File: config.mk
export PLATFORM = ihp-sg13g2
export DESIGN_NAME = logic_unit_arbiter
export DESIGN_NICKNAME = d
export VERILOG_FILES = /design/src/rtl/logic_unit_arbiter.sv
export SDC_FILE = /design/constraint.sdc
export NUM_CORES = 1
export LEC_CHECK = 0
export ABC_AREA = 1
export BUFFER_PORTS_ARGS = -buffer_cell sg13g2_buf_2
export CAP_MARGIN = 20
export CORE_ASPECT_RATIO = 0.6
export CORE_MARGIN = 20
export CORE_UTILIZATION = 30
export CTS_BUF_LIST = sg13g2_buf_16
export CTS_CLUSTER_SIZE = 6
export DETAILED_ROUTE_END_ITERATION = 10
export PLACE_DENSITY = 0.53
export SYNTH_ARGS = -nofsm -noshare
export SYNTH_HDL_FRONTEND = slang
export SYNTH_SLANG_ARGS = --single-unit
File: constraint.sdc
create_clock -name clk -period 1 [get_ports clk]
set_input_delay 0.2 -clock clk [delete_from_list [all_inputs] [get_ports clk]]
set_output_delay 0.2 -clock clk [all_outputs]
set_load 0.005 [all_outputs]
File: src/rtl/logic_unit_arbiter.sv
// Two-requester front end for a shared 8-bit bitwise logic unit.
// Round-robin grant, one operation per three cycles: IDLE -> EXEC -> RESP.
module logic_unit_arbiter (
    input  logic       clk,
    input  logic       rst_n,
    input  logic       req0,
    input  logic [1:0] op0,
    input  logic [7:0] a0,
    input  logic [7:0] b0,
    input  logic       req1,
    input  logic [1:0] op1,
    input  logic [7:0] a1,
    input  logic [7:0] b1,
    output logic       gnt0,
    output logic       gnt1,
    output logic       done0,
    output logic       done1,
    output logic [7:0] o,
    output logic       busy
);

    typedef enum logic [1:0] {
        IDLE = 2'd0,
        EXEC = 2'd1,
        RESP = 2'd2
    } state_t;

    typedef enum logic [1:0] {
        OP_AND  = 2'b00,
        OP_OR   = 2'b01,
        OP_XOR  = 2'b10,
        OP_NOTA = 2'b11
    } op_t;

    state_t     state_q, state_d;
    logic       last_q, last_d;
    logic       winner_q, winner_d;
    logic [1:0] op_q, op_d;
    logic [7:0] a_q, a_d;
    logic [7:0] b_q, b_d;
    logic [7:0] o_q, o_d;

    // NOTE: every variable gets a hold value first so no path through the case infers a latch.
    always_comb begin
        state_d  = state_q;
        last_d   = last_q;
        winner_d = winner_q;
        op_d     = op_q;
        a_d      = a_q;
        b_d      = b_q;
        o_d      = o_q;

        unique case (state_q)
            IDLE: begin
                if (req0 || req1) begin
                    // With both asking, the one not served last time wins.
                    winner_d = (req0 && req1) ? ~last_q : req1;
                    op_d     = winner_d ? op1 : op0;
                    a_d      = winner_d ? a1  : a0;
                    b_d      = winner_d ? b1  : b0;
                    state_d  = EXEC;
                end
            end
            EXEC: begin
                unique case (op_t'(op_q))
                    OP_AND:  o_d = a_q & b_q;
                    OP_OR:   o_d = a_q | b_q;
                    OP_XOR:  o_d = a_q ^ b_q;
                    OP_NOTA: o_d = ~a_q;
                endcase
                state_d = RESP;
            end
            RESP: begin
                last_d  = winner_q;
                state_d = IDLE;
            end
            default: state_d = IDLE;
        endcase
    end

    // NOTE: sequential state uses non-blocking assignments only, so all flops update together.
    always_ff @(posedge clk or negedge rst_n) begin
        if (!rst_n) begin
            state_q  <= IDLE;
            last_q   <= 1'b1;
            winner_q <= 1'b0;
            op_q     <= 2'b00;
            a_q      <= 8'h00;
            b_q      <= 8'h00;
            o_q      <= 8'h00;
        end else begin
            state_q  <= state_d;
            last_q   <= last_d;
            winner_q <= winner_d;
            op_q     <= op_d;
            a_q      <= a_d;
            b_q      <= b_d;
            o_q      <= o_d;
        end
    end

    // Pulses decode straight from state, so each lasts exactly one cycle and reset clears them at once.
    always_comb begin
        gnt0  = (state_q == EXEC) && !winner_q;
        gnt1  = (state_q == EXEC) &&  winner_q;
        done0 = (state_q == RESP) && !winner_q;
        done1 = (state_q == RESP) &&  winner_q;
        busy  = (state_q != IDLE);
        o     = o_q;
    end

endmodule

---- Word level (Yosys, flattened, before mapping) ----
Index checks and enable logic that the tools add are counted.
operators by class
  eq/ne operators ......................... 6
  mux-type cells .......................... 7
  bitwise operators ....................... 5
  reduce and logical (&&, ||, !) cells .... 11
operators with widths
  cell                  number
  $pmux W8 S4           1
  $mux W8               2
  $and A8 B8 Y8         1
  $not A8 Y8            1
  $or A8 B8 Y8          1
  $xor A8 B8 Y8         1
  $eq A2 B2 Y1 const B  3
  $logic_and A1 B1 Y1   5
  $eq A2 B1 Y1 const B  2
  $logic_not A2 Y1      2
  $mux W2               2
  $pmux W2 S2           1
  $ne A2 B2 Y1 const B  1
  $reduce_and A2 Y1     1
  $reduce_bool A2 Y1    1
  $logic_not A1 Y1      1
  $logic_or A1 B1 Y1    1
  $mux W1               1
  $not A1 Y1            1
word-level totals
  bits in registers ....................... 30
  input port bits ......................... 40
  output and inout port bits .............. 13
  word-level logic and storage cells ...... 36

---- Logic depth before layout (Yosys ltp) ----
Gate-level depths: netlist of run 1.
  depth in word-level cells ............... 3
  depth in mapped cells ................... 8
  gate-level depth less buffers ........... 7

---- Worst setup path after synthesis of run 1 ----
No wires, ideal clock.
  path type ............................... input-to-reg
  start point ............................. in req0
  end point ............................... reg a_q[3]
  library setup time ...................... 126 ps
  arrival ................................. 606 ps
  required time ........................... 874 ps
  path slack .............................. 267 ps
  stages on the path ...................... 7
  buffers on the path ..................... 2
  cells stage by stage .................... nand2_2 > nand2_2 > buf_8 > buf_8 > nand2b_2 > nand3_1 > o21ai_1
on the way
  longest elaborated chain between the ends .. 3
  elaborated cells between the ends (all ways) .. 5
  those cells by class .................... 2 x mux; 3 x reduce/logical
ends and longest elaborated chain
  what                    line  RTL
  start: declaration      6     input logic req0,
  $logic_and A1 B1 Y1     57    winner_d = (req0 && req1) ? ~last_q : req1;
  $mux W1                 57
  $mux W8                 59    a_d = winner_d ? a1 : a0;
  end signal: assignment  88    a_q <= 8'h00;
  end signal: assignment  96    a_q <= a_d;
  end: declaration        39    logic [7:0] a_q, a_d;
Parallel ways exist; a longest one is shown, timed or not.
A chain may end at the register's enable or synchronous reset.

---- Worst setup path after layout of run 1 ----
  start point ............................. reg state_q[0]
  end point ............................... out gnt1
on the way
  longest elaborated chain between the ends .. 2
ends and longest elaborated chain
  what                      line  RTL
  start: declaration        35    state_t state_q, state_d;
  start signal: assignment  92    state_q <= state_d;
  $eq A2 B1 Y1              105   gnt1 = (state_q == EXEC) && winner_q;
  $logic_and A1 B1 Y1       105
  end: declaration          15    output logic gnt1,
Every way passes these cells.

==> metrics.md, run 1 <==
| Metric | Value |
|---|---|
| Outcome | complete, no violations |
| Max H-tree Level | 3 |
| Starting density of the core | 32.1% |
| Worst-path maximum fanout | 6 |
| Avg Inst Size Synth | 14.6 um^2 |
| Crit end category | output port |
| Largest family of logic cells by synthesized area | simple AND/OR/NAND/NOR gates |
| WL per Instance | 24.3 um |
| Die area | between 0.02 and 0.025 mm^2 |
| Slew headroom | between 90% and 100% |
| Post-Syn Instances | around 220 |
| Clk Latency, worst-skew pair | 0.16 ns |
| Sw power | 1.83 mW |
| PostCTS Resize Cnt | 0 |
| Post-synthesis compound-gate area fraction | 8.20% |
| Share of cells above drive strength 1 | 30.0% |
| CTS clk-pin slew, worst paths | 0.02 ns |
| #FFs+latches synth | 30 |
| Metal4 wire length | 31 um |
| Fin nets | 340 |
| Vias in the first global route | 1729 |
| Worst hold path class | input port to flip-flop |
| LEAKAGE | 391 nW |
| Setup TNS | 0 ns |
| Max-Cap Viols | 0 |
| Dominant synthesized flop cell | dfrbpq_1 |
| Max-slew violations | 0 |
| CP arrival | 0.68 ns |
| Clock Power Share | 27.0% |
| FMAX | 1130 MHz |
| Final ANT Viol Nets | 0 |
| Part of the Yosys area used for sequential elements | 45.3% |
| CTS Hold Bufs | 0 |
| GP Congestion | roughly 0.54 |
| DRC | 0 |
| Setup crit start kind | flip-flop |
| RSZ-0062 raised after global routing | no |
| Worst path required time | about 0.8 ns |
| Area share of and/or/nand/nor cells after synthesis | about a third |
| Netlist cell types | 20 |
| VDD IR-drop max | 15.5 mV |
| Post-synthesis net count | between 200 and 300 |
| Multiplexer share of the synthesized area | 0% |
| Clock Sinks | 30 |
| Total gr overflow | 0 |
| Min Tclk post-route | just under 0.9 ns |
| Die W | roughly 170 um |
| Drt initial violations | 53 |
| DR WL Metal3 | 3.85 mm |
| CTS Root Cell | buf_16 |
| Logic pwr share | 32.9% |
| Vias per cell | 5.26 |
| Switching portion of total power | 27.9% |
| First-pass GRT wire length | 11.3 mm |
| I/O Pins | 53 |
| Post-DP HPWL | 5.97 mm |
| Ant diodes | 0 |
| Final hold violations | 0 |
| Post-route Metal2 wirelength | 3.40 mm |
| Max-fanout violation count | 0 |
| GRT Resource Usage Total | between 5 and 6% |
| CTS tree | done |
| WHS | 0.216 ns |
| Tapcells | 0 |
| Commonest non-fill, non-tap cell in the layout | buf_2 |
| Clock Tree Buf Depth | 2 |
| Crit Path Category | flip-flop to output port |
| Core ar. | 0.0101 mm^2 |
| XOR/XNOR Fraction of Synth Area | 0% |
| Worst-margin pin slew | 0.196 ns |
| Wirelength, routed | 7.28 mm |
| Die height | approximately 120 um |
| Warnings from Yosys | 1 |
| Area Growth Syn to Fin | 27.4% |
| Initial antenna violation count | 0 |
| Clk_skew | 0.00348 ns |
| 1st-pass router iterations | 4 |
| Seq pwr share | 40.1% |
| CTS Buf Count | 9 |
| Most frequent cells in the layout | buf_2 (58), nand2_1 (39), dfrbpq_1 (30), nand2b_1 (28), nand3_1 (27) |
| Post-synthesis cell area | 0.00325 mm^2 |
| Vias | 1578 |
| Period Utilization, post-route | 88.3% |
| Setup Fix Bufs, Post-CTS | 0 |
| Int Power | 4.72 mW |
| Count of buffers from port buffering | 52 |
| Final setup fails | 0 |
| Pin count of the biggest net entering global routing | 9 |
| Row count | 20 |
| Pwr dens | 1580 mW/mm^2 |
worst paths after layout:
kind                                              from                  end  slack, ns  depth (start not counted)
min in group asynchronous                        rst_n  op_q[0]$_DFFE_PN0P_       0.29                          1
worst max-delay path            state_q[0]$_DFFE_PN0P_                 gnt1       0.12                          5
worst min register to register      last_q$_DFFE_PN1P_   last_q$_DFFE_PN1P_       0.29                          2
worst min-delay path                            op1[0]  op_q[0]$_DFFE_PN0P_       0.22                          3
max in group asynchronous                        rst_n     o[3]$_DFFE_PN0P_       0.45                          2
worst max register to register     op_q[1]$_DFFE_PN0P_     o[6]$_DFFE_PN0P_       0.13                          8
stage by stage:
stage | setup slack (ns) | area [um^2] | power [mW] | utilization (%) | cells
5_1_grt | 0.0281 | 4140 | 6.98 | 40.9 | 300
3_5_place_dp | 0.0807 | 3720 | 4.82 | 36.7 | 289
6_report | 0.117 | 4140 | 6.55 | 40.9 | 300
2_1_floorplan | 0.267 | 3250 | 4.27 | - | 223
3_3_place_gp | 0.0811 | 3720 | 4.79 | 36.7 | 289
4_1_cts | 0.0984 | 4140 | 6.62 | 40.9 | 300
synthesized netlist by cell type, types with 2 or more instances:
| cell | count | share of area, % |
|---|---|---|
| nand2b_2 | 2 | 0.89 |
| inv_4 | 2 | 0.67 |
| nor2b_1 | 14 | 3.9 |
| nand3_1 | 27 | 7.5 |
| o21ai_1 | 13 | 3.6 |
| nor2_2 | 4 | 1.3 |
| nor2b_2 | 2 | 0.78 |
| inv_1 | 19 | 3.2 |
| nand2_1 | 39 | 8.7 |
| nand2_2 | 6 | 2.0 |
| dfrbpq_1 | 30 | 45 |
| buf_8 | 6 | 4.4 |
| a21oi_1 | 8 | 2.2 |
| nand2b_1 | 28 | 7.8 |
| a22oi_1 | 7 | 2.3 |
| inv_2 | 3 | 0.67 |
| nor2_1 | 10 | 2.2 |
final cells by class:
cell class,instances,area [um^2]
repair buffers,74,673
multi-input cells,160,1410
inverters,25,165
clock buffers,9,408
fillers,688,5990
clock inverters,2,10.9
flip-flops and latches,30,1470
power groups by stage:
stage	Combinational, mW	Clock (mW)	Sequential, mW
2_1_floorplan	1.66	0	2.61
3_3_place_gp	2.16	0	2.63
3_5_place_dp	2.18	0	2.64
4_1_cts	2.19	1.79	2.63
5_1_grt	2.45	1.85	2.68
6_report	2.15	1.77	2.63
logic make-up after synthesis:
kind of cell / count (synthesis)
AO/OA/AOI/OAI: 28
buffers and inverters: 33
flip-flops: 30
AND/OR/NAND/NOR: 132
critical path, stage by stage, from the launching register on:
cell and delay [ns]:
dfrbpq_1 0.19, inv_2 0.04, nor2_2 0.08, inv_4 0.05, nor2_1 0.07, buf_2 0.09
registers in the layout, summed over array words and instances (netlist names):
register,count
b_q,8
winner_q,1
o,8
last_q,1
op_q,2
state_q,2
a_q,8
layer usage:
metal   GRT usage (%)  vias to the layer above  part of all wire [%]
Metal1              -                      890                     -
Metal2           10.8                      676                    47
Metal3           9.60                       12                    53
Metal4              0                        0                  0.43
Metal5              0                        -                     0
Note: power is estimated with default switching activity, not from simulation.
==> run 2: changes to the inputs <==
- CELL_PAD_IN_SITES_DETAIL_PLACEMENT: default -> 0
- CELL_PAD_IN_SITES_GLOBAL_PLACEMENT: default -> 1
- PLACE_DENSITY: 0.53 -> 0.65
==> metrics.md, run 2 (synthesis results as in run 1) <==
| Metric | Value |
|---|---|
| Clk Latency, worst-skew pair | about 0.16 ns |
| Clk_skew | 0.000944 ns |
| Max-fanout violation count | 0 |
| Final setup fails | 0 |
| Final ANT Viol Nets | 0 |
| Clock Tree Buf Depth | 2 |
| Worst-margin pin slew | between 0.2 and 0.25 ns |
| Clock Sinks | 30 |
| Pwr dens | approximately 1600 mW/mm^2 |
| Vias | approximately 1600 |
| GRT Resource Usage Total | 4.66% |
| Post-Place Worst Slack | 0.0799 ns |
| Vias in the first global route | 1727 |
| Tapcells | 0 |
| Worst hold path class | input port to flip-flop |
| CTS Root Cell | buf_16 |
| Ant diodes | 0 |
| GP Congestion | between 0.5 and 0.6 |
| Logic pwr share | about a third |
| CTS tree | done |
| Clock Power Share | 27.0% |
| Crit Path Category | flip-flop to flip-flop |
| Die height | approximately 120 um |
| Initial antenna violation count | 0 |
| RSZ-0062 raised after global routing | no |
| Die W | between 150 and 200 um |
| Setup ws final | roughly 0.10 ns |
| Non-Filler Instances | 300 |
| Fin nets | 340 |
| Pin count of the biggest net entering global routing | 9 |
| Switching portion of total power | between 20% and 30% |
| Hold path cells | 3 |
| Row count | 20 |
| Max-Cap Viols | 0 |
| WL per Instance | 22.8 um |
| Share of cells above drive strength 1 | 30.0% |
| Setup TNS | 0 ns |
| Count of buffers from port buffering | 52 |
| FF-to-FF setup slack | 0.10 ns |
| VDD IR-drop max | 21.4 mV |
| Placed instance count | between 200 and 300 |
| Crit end category | flip-flop |
| 1st-pass router iterations | 4 |
| Total gr overflow | 0 |
| Wirelength, routed | just under 7 mm |
| I/O Pins | 53 |
| FMAX | 1120 MHz |
| Die area | 0.0210 mm^2 |
| Starting density of the core | 32.1% |
| Area Growth Syn to Fin | 27.7% |
| Period Utilization, post-route | 89.7% |
| Seq pwr share | 40.2% |
| Core ar. | ~0.010 mm^2 |
| Outcome | complete, no violations |
| CTS Buf Count | 9 |
| Final hold violations | 0 |
| Post-DP HPWL | 5.50 mm |
| LEAKAGE | 401 nW |
| Int Power | around 4.7 mW |
| Vias per cell | 5.21 |
| CTS Hold Bufs | 0 |
| PostCTS Resize Cnt | 0 |
| First-pass GRT wire length | ~11 mm |
| Drt initial violations | 36 |
| Worst-path maximum fanout | 8 |
| Min Tclk post-route | 0.897 ns |
| Hold path start | b1[7] |
| Slew headroom | between 90% and 100% |
| Hold Path End | b_q[7]$_DFFE_PN0P_ |
| Setup Fix Bufs, Post-CTS | 0 |
| Post-layout util | 41.0% |
| CP arrival | 0.93 ns |
| Max H-tree Level | 3 |
| Worst path required time | 1.03 ns |
| RR Startpoint | state_q[1]$_DFFE_PN0P_ |
| Reg-to-Reg End | b_q[2]$_DFFE_PN0P_ |
| Most frequent cells in the layout | buf_2 (58), nand2_1 (39), dfrbpq_1 (30), nand2b_1 (28), nand3_1 (27) |
| Sw power | roughly 1.8 mW |
| Reg2Reg Depth | 7 |
| Commonest non-fill, non-tap cell in the layout | buf_2 |
| Setup crit start kind | flip-flop |
| CTS clk-pin slew, worst paths | 0.02 ns |
| DRC | 0 |
| Max-slew violations | 0 |
## run 2: metrics by stage
step / hold slack (ns) / cell area, um^2 / total power, mW
5_1_grt: 0.214 / 4150 / 6.97
3_3_place_gp: 0.297 / 3710 / 4.77
4_1_cts: 0.204 / 4130 / 6.57
2_1_floorplan: 0.272 / 3250 / 4.27
6_report: 0.215 / 4150 / 6.52
3_5_place_dp: 0.299 / 3710 / 4.79
## run 2: how the worst max path moves through the flow
| stage | start | end | slack [ns] | depth (start not counted) |
|---|---|---|---|---|
| 3_3_place_gp | req0 | b_q[2]$_DFFE_PN0P_ | 0.09 | 7 |
| 6_report | state_q[1]$_DFFE_PN0P_ | b_q[2]$_DFFE_PN0P_ | 0.10 | 7 |
| 5_1_grt | op_q[1]$_DFFE_PN0P_ | o[4]$_DFFE_PN0P_ | 0.002 | 8 |
| 4_1_cts | state_q[1]$_DFFE_PN0P_ | b_q[2]$_DFFE_PN0P_ | 0.08 | 7 |
| 2_1_floorplan | req0 | a_q[3]$_DFFE_PN0P_ | 0.27 | 7 |
| 3_5_place_dp | req0 | b_q[2]$_DFFE_PN0P_ | 0.08 | 7 |
## run 2: final cells by class
type                    count  area (um^2)
clock inverters             2         10.9
flip-flops and latches     30         1470
inverters                  25          165
multi-input cells         160         1410
clock buffers               9          408
fillers                   643         5980
repair buffers             74          682
## run 2: critical path, stage by stage (launching register included)
cell and delay, ns:
dfrbpq_1 0.19, nor2_2 0.07, o21ai_1 0.08, buf_8 0.11
inv_8 0.02, buf_2 0.11, nand3_1 0.13, o21ai_1 0.05
## run 2: power groups by stage
| stage | registers [mW] | logic, mW | clock network (mW) |
|---|---|---|---|
| after floorplan | 2.61 | 1.66 | 0 |
| after global placement | 2.63 | 2.14 | 0 |
| after detailed placement | 2.63 | 2.16 | 0 |
| after CTS | 2.62 | 2.17 | 1.78 |
| after global routing | 2.67 | 2.47 | 1.83 |
| final | 2.62 | 2.14 | 1.76 |
## run 2: routing by layer
metal / global-route usage [%] / vias to the layer above / wire length (um)
Metal5: 0 / - / 0
Metal4: 0 / 0 / 7
Metal3: 9.54 / 4 / 3860
Metal2: 8.92 / 670 / 2970
Metal1: - / 888 / -
==> run 3: changes to the inputs <==
- ABC_AREA: 1 -> default
- CORE_ASPECT_RATIO: 0.6 -> default
- PLACE_DENSITY: 0.65 -> 0.64
- REMOVE_ABC_BUFFERS: default -> 1
==> metrics.md, run 3 <==
| Metric | Value |
|---|---|
| Setup ws final | 0.0687 ns |
| Initial antenna violation count | 0 |
| CTS Root Cell | buf_16 |
| Synth area leaders | dfrbpq_1 (48%), mux2_1 (20%), mux2_2 (5.8%) |
| Share of cells above drive strength 1 | between 30% and 40% |
| Worst-path maximum fanout | 8 |
| Ant diodes | 0 |
| Die W | 141 um |
| Bufs and invs on worst path | 2 |
| Slowest cell delay on critical path | 0.18 ns |
| Slowest CP cell | dfrbpq_1 |
| Non-Filler Instances | 239 |
| Slew headroom | 93.0% |
| Vias in the first global route | 1394 |
| Avg Inst Size Synth | 18.7 um^2 |
| Clock Sinks | 30 |
| GP Congestion | 0.502 |
| Wirelength, routed | 5.82 mm |
| Clock Tree Buf Depth | 2 |
| Die height | 141 um |
| Commonest non-fill, non-tap cell in the layout | buf_2 |
| Min Tclk post-route | 0.931 ns |
| Reg2Reg Depth | 5 |
| Worst hold path class | input port to async pin |
| CTS tree | done |
| Max H-tree Level | 3 |
| Cell taking the most area after synthesis | dfrbpq_1 |
| WL per Instance | between 20 and 25 um |
| CTS Hold Bufs | 0 |
| Setup TNS | 0 ns |
| Pwr dens | 1580 mW/mm^2 |
| DP Area | 0.00364 mm^2 |
| GRT Resource Usage Total | under 10% |
| FMAX | 1070 MHz |
| Most frequent cell after synthesis | mux2_1 |
| Max-fanout violation count | 0 |
| Area Growth Syn to Fin | 33.5% |
| 1st-pass router iterations | 4 |
| Netlist cell types | 21 |
| Final hold violations | 0 |
| DRC | 0 |
| CP arrival | 0.97 ns |
| Fin nets | 279 |
| Worst path required time | 1.04 ns |
| Outcome | complete, no violations |
| Final instance area | 0.00410 mm^2 |
| Max-Cap Viols | 0 |
| First-pass GRT wire length | 8.83 mm |
| Worst-margin pin slew | 0.176 ns |
| Max-slew violations | 0 |
| Final setup fails | 0 |
| Crit end category | flip-flop |
| Part of the Yosys area used for sequential elements | 47.8% |
| Vias | 1250 |
| LEAKAGE | 395 nW |
| Final ANT Viol Nets | 0 |
| Dominant synthesized flop cell | dfrbpq_1 |
| Synth top area share | a little under half |
| CTS clk-pin slew, worst paths | around 0.020 ns |
| Starting density of the core | 31.0% |
| I/O Pins | 53 |
| Setup crit start kind | flip-flop |
| Placed instance count | 225 |
| Vias per cell | 5.23 |
| Pin count of the biggest net entering global routing | 9 |
| Post-layout util | 41.4% |
| Delay-heaviest family, CP | multiplexers |
| Clk Latency, worst-skew pair | 0.16 ns |
| #FFs+latches synth | 30 |
| CP Cell Sequence | o21ai_1 -> buf_2 -> buf_8 -> mux2_2 -> mux2_1 |
| WHS | 0.286 ns |
| Total gr overflow | 0 |
| Count of buffers from port buffering | 52 |
| Post-Syn Instances | 164 |
| Post-synthesis cell area | roughly 0.003 mm^2 |
| Clk_skew | 0.00198 ns |
| Top post-synthesis cells by count | mux2_1 (34), dfrbpq_1 (30), nor2_1 (20) |
| Core ar. | between 0.009 and 0.01 mm^2 |
| VDD IR-drop max | 13.4 mV |
| Critical path depth | 5 |
| Overall power | 6.47 mW |
| Warnings from Yosys | 1 |
| Post-Place Worst Slack | -0.0465 ns |
| Period Utilization, post-route | just over 90% |
| Crit Path Category | flip-flop to flip-flop |
| Post-DP HPWL | 4.66 mm |
| Drt initial violations | 17 |
| Row count | 26 |
| Tapcells | 0 |
| Die area | ~0.020 mm^2 |
| Most frequent cells in the layout | buf_2 (57), mux2_1 (34), dfrbpq_1 (30), nor2_1 (20), o21ai_1 (19) |
| CTS Buf Count | 9 |
## run 3: changes by cell type in the layout (fill, tap and decap cells not counted), moves of 9 or more
cell      before  now
inv_1         21   11
nand3_1       27    7
nor2b_1       14    2
nor2_1        10   20
nand2_1       39    8
mux2_2         0    9
nand2b_1      28    0
mux2_1         0   34
## run 3: final cells by class
class / count / area [um^2]
Fill cell: 609 / 5800
Sequential cell: 30 / 1470
Multi-Input combinational cell: 115 / 1410
Timing Repair Buffer: 72 / 740
Clock buffer: 9 / 408
Inverter: 11 / 67.1
Clock inverter: 2 / 10.9
## run 3: kinds of logic (layout without fill, tap and decap cells)
logic type | after synthesis | in the layout | synth area share (%)
AO/OA/AOI/OAI | 28 | 28 | 8.32
buffers and inverters | 19 | 94 | 6.55
flip-flops | 30 | 30 | 47.8
multiplexers | 43 | 43 | 25.9
AND/OR/NAND/NOR | 44 | 44 | 11.4
## run 3: layer usage
layer	vias to the layer above	GRT usage (%)	wire length [um]
Metal1	735	-	-
Metal2	509	10.4	3230
Metal3	6	6.92	2570
Metal4	0	0	16
Metal5	-	0	0
## run 3: worst register-to-register path, delay by kind of cell (launching register included)
family / cells / stage delay (ns)
AO/OA/AOI/OAI: 1 / 0.11
multiplexers: 2 / 0.29
flip-flops: 1 / 0.18
buffers and inverters: 2 / 0.23
## run 3: worst paths after layout
path	start	endpoint	slack [ns]
max reg2reg	last_q$_DFFE_PN1P_	b_q[2]$_DFFE_PN0P_	0.07
min in group clk	o[6]$_DFFE_PN0P_	o[6]$_DFFE_PN0P_	0.29
min reg2reg	o[6]$_DFFE_PN0P_	o[6]$_DFFE_PN0P_	0.29
max in group asynchronous	rst_n	a_q[4]$_DFFE_PN0P_	0.47
min	rst_n	a_q[7]$_DFFE_PN0P_	0.29
max	last_q$_DFFE_PN1P_	b_q[2]$_DFFE_PN0P_	0.07
## run 3: power by group
group / switching (mW) / internal [mW]
clock network: 0.441 / 1.31
registers: 0.326 / 2.46
logic: 0.761 / 1.17
total: 1.53 / 4.94
## run 3: repair_timing
item / CTS / global route
hold endpoints to repair: 0 / 0
endpoints found under the setup margin: 1 / 10
setup buffers: 0 / 3
gates resized for setup: 1 / 1
cloned: 0 / 0
pin swaps: 0 / 1
